`src/rtl/truth_table_pkg.sv`:
```
// Shared types and constants for the truth-table sequencer.
//   seq_state_t           : sequencer state encoding
//   VEC_IDX_W / VEC_COUNT : width of the vector index and number of vectors
//   SETTLE_CYCLES_DEFAULT : default hold time per vector, in clk cycles
//   timer_width()         : counter width needed for a given settle length
package truth_table_pkg;

    localparam int VEC_IDX_W             = 3;
    localparam int VEC_COUNT             = 8;
    localparam int SETTLE_CYCLES_DEFAULT = 4;

    typedef enum logic [1:0] {
        IDLE   = 2'd0,
        SETTLE = 2'd1,
        DONE   = 2'd2
    } seq_state_t;

    // Counter only has to reach cycles-1; keep at least one bit so
    // SETTLE_CYCLES=1 still yields a legal vector.
    function automatic int timer_width(input int cycles);
        return (cycles > 1) ? $clog2(cycles) : 1;
    endfunction

endpackage

```
`src/rtl/settle_timer.sv`:
```
// Per-vector settle counter.
//   clk, rst_n : clock, async active-low reset
//   load       : clear the count (start of a sweep)
//   tick       : advance the count by one; wraps to 0 after the last cycle
//   last       : count is at SETTLE_CYCLES-1, i.e. this is the sampling cycle
module settle_timer
    import truth_table_pkg::*;
#(
    parameter int SETTLE_CYCLES = SETTLE_CYCLES_DEFAULT
) (
    input  logic clk,
    input  logic rst_n,
    input  logic load,
    input  logic tick,
    output logic last
);

    localparam int               CNT_W    = timer_width(SETTLE_CYCLES);
    localparam logic [CNT_W-1:0] CNT_LAST = CNT_W'(SETTLE_CYCLES - 1);

    logic [CNT_W-1:0] count;

    always_ff @(posedge clk or negedge rst_n) begin
        if (!rst_n) begin
            count <= '0;
        end else if (load) begin
            count <= '0;
        end else if (tick) begin
            count <= last ? '0 : count + 1'b1;
        end
    end

    assign last = (count == CNT_LAST);

endmodule

```
`src/rtl/truth_table_sequencer.sv`:
```
// Sweeps a 3-input logic cell through all 8 input vectors, holds each for
// SETTLE_CYCLES cycles, samples the cell output on the last cycle of each
// hold and compares the collected truth table with a latched expectation.
//   clk, rst_n         : clock, async active-low reset
//   start, abort       : begin a sweep (IDLE only) / cancel a running sweep
//   expected[7:0]      : expected truth table, latched when a sweep starts
//   in1, in2, in3      : cell inputs, vector index bits [2], [1], [0]
//   cell_out           : cell output
//   busy, done         : sweep running / one-cycle completion pulse
//   pass               : last completed sweep matched
//   observed, mismatch : sampled table, and its XOR with the latched table
//
// state  | meaning
// IDLE   | cell inputs parked at 000, waiting for start
// SETTLE | presenting vector idx, sampling it on the last settle cycle
// DONE   | one-cycle completion pulse, pass valid
module truth_table_sequencer
    import truth_table_pkg::*;
#(
    parameter int SETTLE_CYCLES = SETTLE_CYCLES_DEFAULT
) (
    input  logic                 clk,
    input  logic                 rst_n,
    input  logic                 start,
    input  logic                 abort,
    input  logic [VEC_COUNT-1:0] expected,
    output logic                 in1,
    output logic                 in2,
    output logic                 in3,
    input  logic                 cell_out,
    output logic                 busy,
    output logic                 done,
    output logic                 pass,
    output logic [VEC_COUNT-1:0] observed,
    output logic [VEC_COUNT-1:0] mismatch
);

    localparam logic [VEC_IDX_W-1:0] IDX_LAST = VEC_IDX_W'(VEC_COUNT - 1);

    seq_state_t           state;
    seq_state_t           state_nxt;
    logic [VEC_IDX_W-1:0] idx;
    logic [VEC_COUNT-1:0] exp_lat;
    logic [VEC_COUNT-1:0] observed_nxt;
    logic                 accept;
    logic                 sample;
    logic                 timer_last;

    settle_timer #(
        .SETTLE_CYCLES(SETTLE_CYCLES)
    ) u_settle_timer (
        .clk  (clk),
        .rst_n(rst_n),
        .load (accept),
        .tick (state == SETTLE),
        .last (timer_last)
    );

    // Abort takes priority over both a new start and a pending sample, so
    // an aborted sweep never records the vector it was cancelled on.
    always_comb begin
        state_nxt = state;
        accept    = 1'b0;
        sample    = 1'b0;
        case (state)
            IDLE: begin
                if (start && !abort) begin
                    accept    = 1'b1;
                    state_nxt = SETTLE;
                end
            end
            SETTLE: begin
                if (abort) begin
                    state_nxt = IDLE;
                end else if (timer_last) begin
                    sample = 1'b1;
                    if (idx == IDX_LAST) begin
                        state_nxt = DONE;
                    end
                end
            end
            DONE: begin
                state_nxt = IDLE;
            end
            default: begin
                state_nxt = IDLE;
            end
        endcase
    end

    always_comb begin
        observed_nxt      = observed;
        observed_nxt[idx] = cell_out;
    end

    always_ff @(posedge clk or negedge rst_n) begin
        if (!rst_n) begin
            state    <= IDLE;
            idx      <= '0;
            exp_lat  <= '0;
            observed <= '0;
            pass     <= 1'b0;
        end else begin
            state <= state_nxt;
            if (accept) begin
                exp_lat  <= expected;
                observed <= '0;
                pass     <= 1'b0;
                idx      <= '0;
            end else if (sample) begin
                observed <= observed_nxt;
                // Compare against the table including the final sample, so
                // pass is already valid during the DONE cycle.
                if (idx == IDX_LAST) begin
                    pass <= (observed_nxt == exp_lat);
                end else begin
                    idx <= idx + 1'b1;
                end
            end
        end
    end

    assign busy              = (state == SETTLE);
    assign done              = (state == DONE);
    assign {in1, in2, in3}   = busy ? idx : '0;
    assign mismatch          = observed ^ exp_lat;

endmodule
```
`config.mk`:
```
export PLATFORM = ihp-sg13g2
export DESIGN_NAME = truth_table_sequencer
export DESIGN_NICKNAME = d
export VERILOG_FILES = /design/src/rtl/truth_table_pkg.sv /design/src/rtl/settle_timer.sv /design/src/rtl/truth_table_sequencer.sv
export SDC_FILE = /design/constraint.sdc
export NUM_CORES = 1
export LEC_CHECK = 0
export BUFFER_PORTS_ARGS = -buffer_cell sg13g2_buf_2
export CAP_MARGIN = 20
export CORE_UTILIZATION = 60
export CTS_BUF_LIST = sg13g2_buf_4
export CTS_CLUSTER_SIZE = 6
export DETAILED_ROUTE_END_ITERATION = 7
export PLACE_DENSITY = 0.93
export SLEW_MARGIN = 20
export SYNTH_ARGS = -nofsm -noshare
export SYNTH_HDL_FRONTEND = slang
export SYNTH_SLANG_ARGS = --single-unit
export TNS_END_PERCENT = 20
```
`constraint.sdc`:
```
create_clock -name clk -period 2.85 [get_ports clk]
set_clock_uncertainty 0.1 [all_clocks]
set_input_delay 0.57 -clock clk [delete_from_list [all_inputs] [get_ports clk]]
set_output_delay 0.57 -clock clk [all_outputs]
set_load 0.03 [all_outputs]
```
==> qor.txt, run 1 <==
Arr. time, crit path -> 0.92 ns
CP cell instances -> nand2b_1, inv_1, and2_1, buf_2
Hold Path Sink -> u_settle_timer.count[1]
Placement Setup Slack -> 1.14 ns
TritonCTS buffer count -> 5
fin nets -> 215
P_leak -> 0.0811 uW
clock network power share -> 0.157
vias -> 1282
crit-path max FO -> 5
Residual DRC -> 0
Worst setup EP type -> primary output
setup TNS -> 0 ns
post-route clock period utilization -> 0.558
r2r setup slk -> 1.36 ns
worst skew pair latency -> 0.19 ns
Reg-to-Reg End -> pass
syn_area_per_cell -> 16.5 um^2
crit path time final -> 1.59 ns
# Taps -> 0
core area -> 3920 um^2
simple-gate share of the synthesized area -> 0.226
hold buffers post-CTS -> 0
WL Metal4 -> 301 um
overflow left after global routing -> 0
Fin. Hold Viols -> 0
PostCTS Resize Cnt -> 0
antenna-violating nets left -> 0
Die W -> 100 um
synth unique cells -> 30
WP data required -> 2.18 ns
Critical Path Source -> state[1]
num rows -> 16
final WL -> 5050 um
cell area after synthesis -> 2570 um^2
setup ws final -> 1.26 ns
switch share -> 0.225
CP max stage delay -> 0.20 ns
largest net degree at the start of global routing -> 9
Worst R2R Start -> idx[1]
Total Power -> 828 uW
largest family of logic cells by synthesized area -> simple AND/OR/NAND/NOR gates
Compound-Gate Fraction of Synth Area -> 0.141
Final HPWL DP -> 4060 um
fmax -> 629 MHz
CP startpoint kind -> flip-flop
initial antenna violation count -> 0
Buf/Inv on CP -> 2
slew of the pin with the lowest slew margin -> 0.368 ns
Synth Net Count -> 169
Seq/Total Area, Yosys -> 0.458
clk sinks -> 24
Clock Tree Root -> buf_4
fraction of layout instances using a drive strength above 1 -> 0.215
vias in the first global route -> 1297
Switch Pwr -> 186 uW
combinational power share -> 0.196
max_slew headroom -> 0.853
IO buf count -> 34
CTS Buffer Depth -> 2
RSZ-0062 raised after global routing -> no
CP delay by family, top -> simple AND/OR/NAND/NOR gates
area added between synthesis and finish -> 14.1%
I/O pin total -> 35
WL Metal2 -> 2590 um
Ys Warns -> 1
die height -> 100 um
non-filler cells, final -> 200
global-route wire length before repair -> 7990 um
dpl cells -> 195
wire length per cell -> 25.3 um
n_diodes -> 0
initial core utilization -> 0.655
#FFs+latches synth -> 24
Final setup viols -> 0
count leader, synth -> o21ai_1
crit path max-delay cell type -> dfrbpq_1
synth cell count leaders -> o21ai_1 (26), dfrbpq_1 (24), nor2_1 (12)
MaxCap Viol Count -> 0
sequential share of power -> 0.647
ys flop type -> dfrbpq_1
largest cells by area after synthesis -> dfrbpq_1 (46%), o21ai_1 (9.2%), mux2_1 (6.4%)
routed vias/inst -> 6.41
worst reg2reg path depth -> 7
Slew Limit Fails -> 0
Setup CP Type -> flip-flop to primary output
cell taking the most area after synthesis -> dfrbpq_1
XOR/XNOR share of the synthesized area -> 0.0509
Max VDD drop -> 3.17 mV
HP Class -> flip-flop to flip-flop
max-fanout violation count -> 0
power per cell area -> 283 nW/um^2
Total GRT Usage -> 0.0741
DIE AREA -> 10100 um^2
DR pass1 iterations -> 4
Synth top area share -> 0.458
mux contribution to synthesized area -> 0.0714
status -> finished, final reports clean
CTS tree -> built
Mapped Cells -> 156
Metal3 wire len -> 2160 um
Clock transition at path regs -> 0.04 ns
Hold Crit Depth -> 1
Int Pwr -> 641 uW
DRT iter0 DRCs -> 112
Max H-tree Level -> 2
Hold Startpoint -> u_settle_timer.count[1]
gp weighted congestion -> 0.506
setup bufs post-CTS -> 0
-- cells by family after synthesis --
logic type                after synthesis
muxes                                  10
DFF                                    24
buffers and inverters                  13
and+or+nand+nor                        63
xor gates and xnor gates                9
AOI/OAI and AO/OA                      37
-- stage by stage --
step	area (um^2)	hold WS (ns)	utilization
6_report	2930	0.207	0.747
5_1_grt	2930	0.223	0.747
4_1_cts	2930	0.202	0.747
3_5_place_dp	2860	0.188	0.729
3_3_place_gp	2860	0.185	0.729
2_1_floorplan	2570	0.172	-
-- per-layer routing --
layer,GRT usage,part of all wire,vias to the layer above
Metal5,0,0,-
Metal4,0,0.060,0
Metal3,0.112,0.43,58
Metal2,0.194,0.51,576
Metal1,-,-,648
-- sequential cells by signal, indices dropped and copies added, names as in the netlist --
signal and count:
exp_lat 8, state 2, idx 3, observed 8
pass 1, u_settle_timer.count 2
-- worst max path at each step --
stage	slack, ns	cells past startpoint	to
after floorplan	1.41	4	exp_lat[1]
final	1.26	4	in2
after detailed placement	1.14	7	pass
after global placement	1.18	7	idx[1]
after CTS	1.25	4	in2
after global routing	1.18	4	in3
-- worst reg2reg max path: stages, from the launching register on --
cell and delay (ns):
dfrbpq_1 0.20, buf_1 0.14, nand2b_2 0.20, or2_1 0.16, a22oi_1 0.10, nand4_1 0.14, or4_1 0.24, o21ai_1 0.09
-- power by group through the flow --
stage	combinational [uW]	clock, uW	sequential [uW]
after floorplan	116	0	533
after global routing	178	147	539
after detailed placement	162	0	542
after global placement	157	0	538
final	163	130	536
after CTS	163	136	536
-- final cells by class --
| type | count | area (um^2) |
|---|---|---|
| Multi-Input combinational cell | 119 | 1260 |
| Inverter | 8 | 43.5 |
| Sequential cell | 24 | 1180 |
| Fill cell | 171 | 991 |
| Clock buffer | 5 | 72.6 |
| Timing Repair Buffer | 44 | 381 |
-- cell usage in the layout (no fill, tap or decap), types with 2 or more instances in the layout --
cell type	synthesis	layout
nand4_1	3	3
buf_1	2	10
xor2_1	9	9
nand3_1	3	3
mux2_1	9	9
nor3_1	5	5
buf_4	0	5
nand2_1	10	10
inv_1	8	8
buf_2	1	34
a21o_1	5	5
a21oi_1	4	4
nor2b_1	4	4
nand2b_1	7	7
nand3b_1	2	2
nor2_1	12	12
o21ai_1	26	26
dfrbpq_1	24	24
and2_1	10	10
(Power assumes the default switching activity.)
==> run 2, diff against run 1 <==
--- a/config.mk
+++ b/config.mk
@@ -7,11 +7,11 @@
 export LEC_CHECK = 0
 export BUFFER_PORTS_ARGS = -buffer_cell sg13g2_buf_2
 export CAP_MARGIN = 20
-export CORE_UTILIZATION = 60
+export CORE_UTILIZATION = 56
 export CTS_BUF_LIST = sg13g2_buf_4
 export CTS_CLUSTER_SIZE = 6
 export DETAILED_ROUTE_END_ITERATION = 7
-export PLACE_DENSITY = 0.93
+export PLACE_DENSITY = 0.88
 export SLEW_MARGIN = 20
 export SYNTH_ARGS = -nofsm -noshare
 export SYNTH_HDL_FRONTEND = slang
==> constraint.sdc (replaced) <==
create_clock -name clk -period 1.6 [get_ports clk]
set_clock_uncertainty 0.1 [all_clocks]
set_input_delay 0.32 -clock clk [delete_from_list [all_inputs] [get_ports clk]]
set_output_delay 0.32 -clock clk [all_outputs]
set_load 0.03 [all_outputs]
==> run 2 against run 1 <==
Cell count unchanged. Clock power is 78% higher. Register-to-register slack got worse by 1.2 ns. Total power grew 79%. Die area is 4.6% higher. Sequential share of layout area barely moved. Via count grew 2.9%. Worst hold slack worse by 0.0062 ns. Non-clock buffer count stayed put. Critical path type is now flip-flop to flip-flop.
==> qor.txt, run 2 (synthesized netlist as in run 1, its figures left out) <==
Max VDD drop -> 3.62 mV (was 3.17 mV)
Final setup viols -> 0 (unchanged)
Max H-tree Level -> 2 (unchanged)
commonest non-fill, non-tap cell in the layout -> buf_2 (unchanged)
largest net degree at the start of global routing -> 9 (unchanged)
initial antenna violation count -> 0 (unchanged)
DR pass1 iterations -> 4 (unchanged)
setup bufs post-CTS -> 0 (unchanged)
vias -> 1319 (was 1282)
Metal2 Use GR -> 0.196 (was 0.194)
hold buffers post-CTS -> 0 (unchanged)
HP Class -> input pin to flip-flop (was flip-flop to flip-flop)
Metal4 global-route usage -> 0.000464 (was 0)
Slew Limit Fails -> 0 (unchanged)
Clock transition at path regs -> 0.04 ns (about the same)
CTS Buffer Depth -> 2 (unchanged)
overflow left after global routing -> 0 (unchanged)
n_diodes -> 0 (unchanged)
Worst setup EP type -> flip-flop (was primary output)
CP startpoint kind -> flip-flop (unchanged)
gp weighted congestion -> 0.499 (was 0.506)
fin nets -> 215 (unchanged)
DIE AREA -> 10500 um^2 (was 10100 um^2)
IO buf count -> 34 (unchanged)
Final HPWL DP -> 4120 um (was 4060 um)
DRT iter0 DRCs -> 190 (was 112)
die height -> 103 um (was 100 um)
routed vias/inst -> 6.60 (was 6.41)
slew of the pin with the lowest slew margin -> 0.349 ns (was 0.368 ns)
MaxCap Viol Count -> 0 (unchanged)
WP data required -> 1.56 ns (was 2.18 ns)
most frequent cells in the layout -> buf_2 (35), o21ai_1 (26), dfrbpq_1 (24), nor2_1 (12) (was buf_2 (34), o21ai_1 (26), dfrbpq_1 (24), nor2_1 (12))
crit-path max FO -> 8 (was 5)
Total GRT Usage -> 0.0706 (was 0.0741)
Clock Tree Root -> buf_4 (unchanged)
I/O pin total -> 35 (unchanged)
PostCTS Resize Cnt -> 0 (unchanged)
Min Hold Slack -> 0.201 ns (was 0.207 ns)
global-route wire length before repair -> 8160 um (was 7990 um)
crit path time final -> 1.40 ns
CP max stage delay -> 0.26 ns (was 0.20 ns)
post-route clock period utilization -> 0.877
initial core utilization -> 0.595 (was 0.655)
Residual DRC -> 0 (unchanged)
Fin. Hold Viols -> 0 (unchanged)
TritonCTS buffer count -> 5 (unchanged)
setup TNS -> 0 ns (unchanged)
antenna-violating nets left -> 0 (unchanged)
clk sinks -> 24 (unchanged)
area added between synthesis and finish -> 14.1% (about the same)
wire length per cell -> 26.0 um (was 25.3 um)
Die W -> 103 um (was 100 um)
crit path max-delay cell type -> dfrbpq_1 (unchanged)
fraction of layout instances using a drive strength above 1 -> 0.220 (was 0.215)
largest registers -> exp_lat: 8 flops, observed: 8 flops, idx: 3 flops (unchanged)
num rows -> 17 (was 16)
vias in the first global route -> 1243 (was 1297)
Buf/Inv on CP -> 1 (was 2)
CTS tree -> built (unchanged)
core area -> 4320 um^2 (was 3920 um^2)
P_leak -> 0.102 uW (was 0.0811 uW)
Arr. time, crit path -> 1.36 ns (was 0.92 ns)
max_slew headroom -> 0.861 (was 0.853)
CP cell instances -> inv_1, or2_1, a22oi_1, nand4_1, or4_1, o21ai_1 (was nand2b_1, inv_1, and2_1, buf_2)
power per cell area -> 506 nW/um^2 (was 283 nW/um^2)
Metal3 Track Usage GR -> 0.0992 (was 0.112)
final WL -> 5190 um (was 5050 um)
Most Crowded Layer GR -> Metal2 (unchanged)
status -> finished, final reports clean (unchanged)
RSZ-0062 raised after global routing -> no (unchanged)
max-fanout violation count -> 0 (unchanged)
worst skew pair latency -> 0.19 ns (about the same)
CP delay by family, top -> simple AND/OR/NAND/NOR gates (unchanged)
number of fill cells -> 223 (was 171)
# Taps -> 0 (unchanged)
fmax -> 713 MHz
Setup CP Type -> flip-flop to flip-flop (was flip-flop to primary output)
run 2: metrics by stage:
step / std cells / setup slack, ns / total power [uW] / instance area (um^2) / utilization
2_1_floorplan: 156 / 0.370 / 1160 / 2570 / -
3_3_place_gp: 195 / 0.250 / 1240 / 2860 / 0.662
3_5_place_dp: 195 / 0.222 / 1260 / 2860 / 0.662
4_1_cts: 200 / 0.219 / 1490 / 2930 / 0.679
5_1_grt: 200 / 0.128 / 1550 / 2930 / 0.679
6_report: 200 / 0.197 / 1480 / 2930 / 0.679
run 2: final timing paths:
kind / from / end / slack, ns / cells past startpoint
worst max-delay path: idx[2] / pass / 0.20 / 6
worst min-delay path: expected[3] / exp_lat[3] / 0.20 / 3
worst max register to register: idx[2] / pass / 0.20 / 6
worst min register to register: pass / pass / 0.20 / 2
max in group asynchronous: rst_n / pass / 0.84 / 2
min in group asynchronous: rst_n / exp_lat[0] / 0.26 / 1
run 2: layer usage:
metal   wire length, um  part of all wire  vias up
Metal1                -                 -      643
Metal2             2560              0.49      592
Metal3             2140              0.41       80
Metal4              460             0.089        4
Metal5               34            0.0065        -
run 2: worst register-to-register path, stage delays in order (launching register included):
cell      delay (ns)
dfrbpq_1        0.26
inv_1           0.18
or2_1           0.17
a22oi_1         0.09
nand4_1         0.15
or4_1           0.25
o21ai_1         0.08
run 2: layout make-up:
| class | instances | area, um^2 | share of cell area |
|---|---|---|---|
| inverters | 8 | 43.5 | 0.0149 |
| repair buffers | 44 | 383 | 0.131 |
| multi-input cells | 119 | 1260 | 0.428 |
| clock buffers | 5 | 72.6 | 0.0248 |
| flip-flops and latches | 24 | 1180 | 0.401 |
run 2: power breakdown:
group / internal [uW] / switching [uW]
Sequential: 902 / 53.4
Clock: 115 / 116
Combinational: 127 / 169
Total: 1140 / 338
==> run 3, diff against run 2 <==
--- a/config.mk
+++ b/config.mk
@@ -11,7 +11,7 @@
 export CTS_BUF_LIST = sg13g2_buf_4
 export CTS_CLUSTER_SIZE = 6
 export DETAILED_ROUTE_END_ITERATION = 7
-export PLACE_DENSITY = 0.88
+export PLACE_DENSITY = 0.83
 export SLEW_MARGIN = 20
 export SYNTH_ARGS = -nofsm -noshare
 export SYNTH_HDL_FRONTEND = slang
==> run 3 against run 2 <==
Wire length down 2.3%. Global-route usage up 0.099 points. Setup slack worse by 0.0011 ns. Worst hold slack worse by 0.013 ns. Critical path depth down 1. Cell count down 0.50%. First-iteration DRC count down 26%. Count of clock-buffer cells in the layout unchanged. Total power down 0.15%. Sequential share of layout area up 0.12 points. Cell area down 0.31%.
==> qor.txt, run 3 (synthesized netlist as in run 1, its figures left out) <==
Placement Setup Slack -> 0.249 ns (was 0.222 ns)
setup TNS -> 0 ns (unchanged)
num rows -> 17 (unchanged)
clk sinks -> 24 (unchanged)
r2r setup slk -> 0.20 ns (about the same)
Clock Tree Root -> buf_4 (unchanged)
Setup CP Type -> flip-flop to flip-flop (unchanged)
Worst setup EP type -> flip-flop (unchanged)
setup ws final -> 0.196 ns (was 0.197 ns)
fmax -> 712 MHz (was 713 MHz)
antenna-violating nets left -> 0 (unchanged)
post-route clock period utilization -> 0.878 (was 0.877)
fin nets -> 214 (was 215)
DR pass1 iterations -> 4 (unchanged)
Slew Limit Fails -> 0 (unchanged)
final WL -> 5070 um (was 5190 um)
WL Metal4 -> 293 um (was 460 um)
largest net degree at the start of global routing -> 9 (unchanged)
Total Power -> 1480 uW (about the same)
HP Class -> input pin to flip-flop (unchanged)
Hold Path Sink -> exp_lat[3] (unchanged)
vias -> 1302 (was 1319)
WP data required -> 1.57 ns (was 1.56 ns)
CTS Buffer Depth -> 2 (unchanged)
number of fill cells -> 221 (was 223)
Metal3 wire len -> 2150 um (was 2140 um)
setup bufs post-CTS -> 0 (unchanged)
power per cell area -> 507 nW/um^2 (was 506 nW/um^2)
global-route wire length before repair -> 8270 um (was 8160 um)
CP startpoint kind -> flip-flop (unchanged)
Max VDD drop -> 1.97 mV (was 3.62 mV)
I/O pin total -> 35 (unchanged)
Reg-to-Reg End -> observed[3] (was pass)
Max H-tree Level -> 2 (unchanged)
P_leak -> 0.102 uW (about the same)
overflow left after global routing -> 0 (unchanged)
Clock transition at path regs -> 0.04 ns (about the same)
TritonCTS buffer count -> 5 (unchanged)
hold buffers post-CTS -> 0 (unchanged)
core area -> 4320 um^2 (unchanged)
Arr. time, crit path -> 1.38 ns (was 1.36 ns)
Fin. Hold Viols -> 0 (unchanged)
Worst R2R Start -> state[0] (was idx[2])
IO buf count -> 34 (unchanged)
Residual DRC -> 0 (unchanged)
most frequent cells in the layout -> buf_2 (34), o21ai_1 (26), dfrbpq_1 (24), nor2_1 (12) (was buf_2 (35), o21ai_1 (26), dfrbpq_1 (24), nor2_1 (12))
max layer used -> Metal4 (was Metal5)
fraction of layout instances using a drive strength above 1 -> 0.216 (was 0.220)
vias in the first global route -> 1273 (was 1243)
die height -> 103 um (unchanged)
Hold Startpoint -> expected[3] (unchanged)
initial core utilization -> 0.595 (unchanged)
max_slew headroom -> 0.857 (was 0.861)
MaxCap Viol Count -> 0 (unchanged)
PostCTS Resize Cnt -> 0 (unchanged)
RSZ-0062 raised after global routing -> no (unchanged)
status -> finished, final reports clean (unchanged)
DIE AREA -> 10500 um^2 (unchanged)
routed vias/inst -> 6.54 (was 6.60)
gp weighted congestion -> 0.513 (was 0.499)
DRT iter0 DRCs -> 141 (was 190)
Hold Crit Depth -> 3 (unchanged)
worst skew pair latency -> 0.19 ns (about the same)
worst reg2reg path depth -> 5 (was 6)
slew of the pin with the lowest slew margin -> 0.359 ns (was 0.349 ns)
Final HPWL DP -> 4050 um (was 4120 um)
CTS tree -> built (unchanged)
wire length per cell -> 25.5 um (was 26.0 um)
Total GRT Usage -> 0.0716 (was 0.0706)
initial antenna violation count -> 0 (unchanged)
n_diodes -> 0 (unchanged)
WL Metal2 -> 2620 um (was 2560 um)
largest registers -> exp_lat: 8 flops, observed: 8 flops, idx: 3 flops (unchanged)
area added between synthesis and finish -> 13.8% (was 14.1%)
commonest non-fill, non-tap cell in the layout -> buf_2 (unchanged)
Final setup viols -> 0 (unchanged)
crit path time final -> 1.40 ns (about the same)
crit-path max FO -> 7 (was 8)
Die W -> 103 um (unchanged)
max-fanout violation count -> 0 (unchanged)
# Taps -> 0 (unchanged)
## run 3: cell types whose count changed in the layout (fill, tap and decap cells not counted), sizes merged
| cell | before | now |
|---|---|---|
| buf | 49 | 48 |
## run 3: layout make-up
cell class / count / area [um^2] / share of cell area
clock buffer: 5 / 72.6 / 0.0248
inverter: 8 / 43.5 / 0.0149
multi-input combinational: 119 / 1260 / 0.430
sequential: 24 / 1180 / 0.402
timing repair buffer: 43 / 374 / 0.128
## run 3: layer usage
metal / track usage / vias up
Metal1: - / 648
Metal2: 0.199 / 598
Metal3: 0.0996 / 56
Metal4: 0.00186 / 0
Metal5: 0 / -
## run 3: worst max-delay path by stage
stage | startpoint | slack [ns] | cells past startpoint | endpoint
detailed placement | abort | 0.25 | 5 | observed[3]
global route | state[0] | 0.07 | 5 | observed[1]
finish | state[0] | 0.20 | 5 | observed[3]
global placement | abort | 0.27 | 5 | observed[3]
floorplan | observed[5] | 0.37 | 5 | pass
CTS | state[0] | 0.21 | 5 | observed[3]
## run 3: worst max-delay path: stages (launching register included)
cell and delay, ns:
dfrbpq_1 0.22, nand2b_1 0.19, nor3_2 0.27, nand2_1 0.27, nor3_1 0.15, a21o_1 0.10
## run 3: report_power, final
| part | internal (uW) | switching [uW] |
|---|---|---|
| clock network | 115 | 118 |
| registers | 902 | 56.2 |
| logic | 126 | 163 |
## run 3: per-stage QoR
stage	hold slack [ns]	util	std cells	cell area, um^2
floorplan	0.172	-	156	2570
global route	0.189	0.676	199	2920
global placement	0.185	0.660	194	2850
detailed placement	0.196	0.660	194	2850
finish	0.187	0.676	199	2920
CTS	0.183	0.676	199	2920
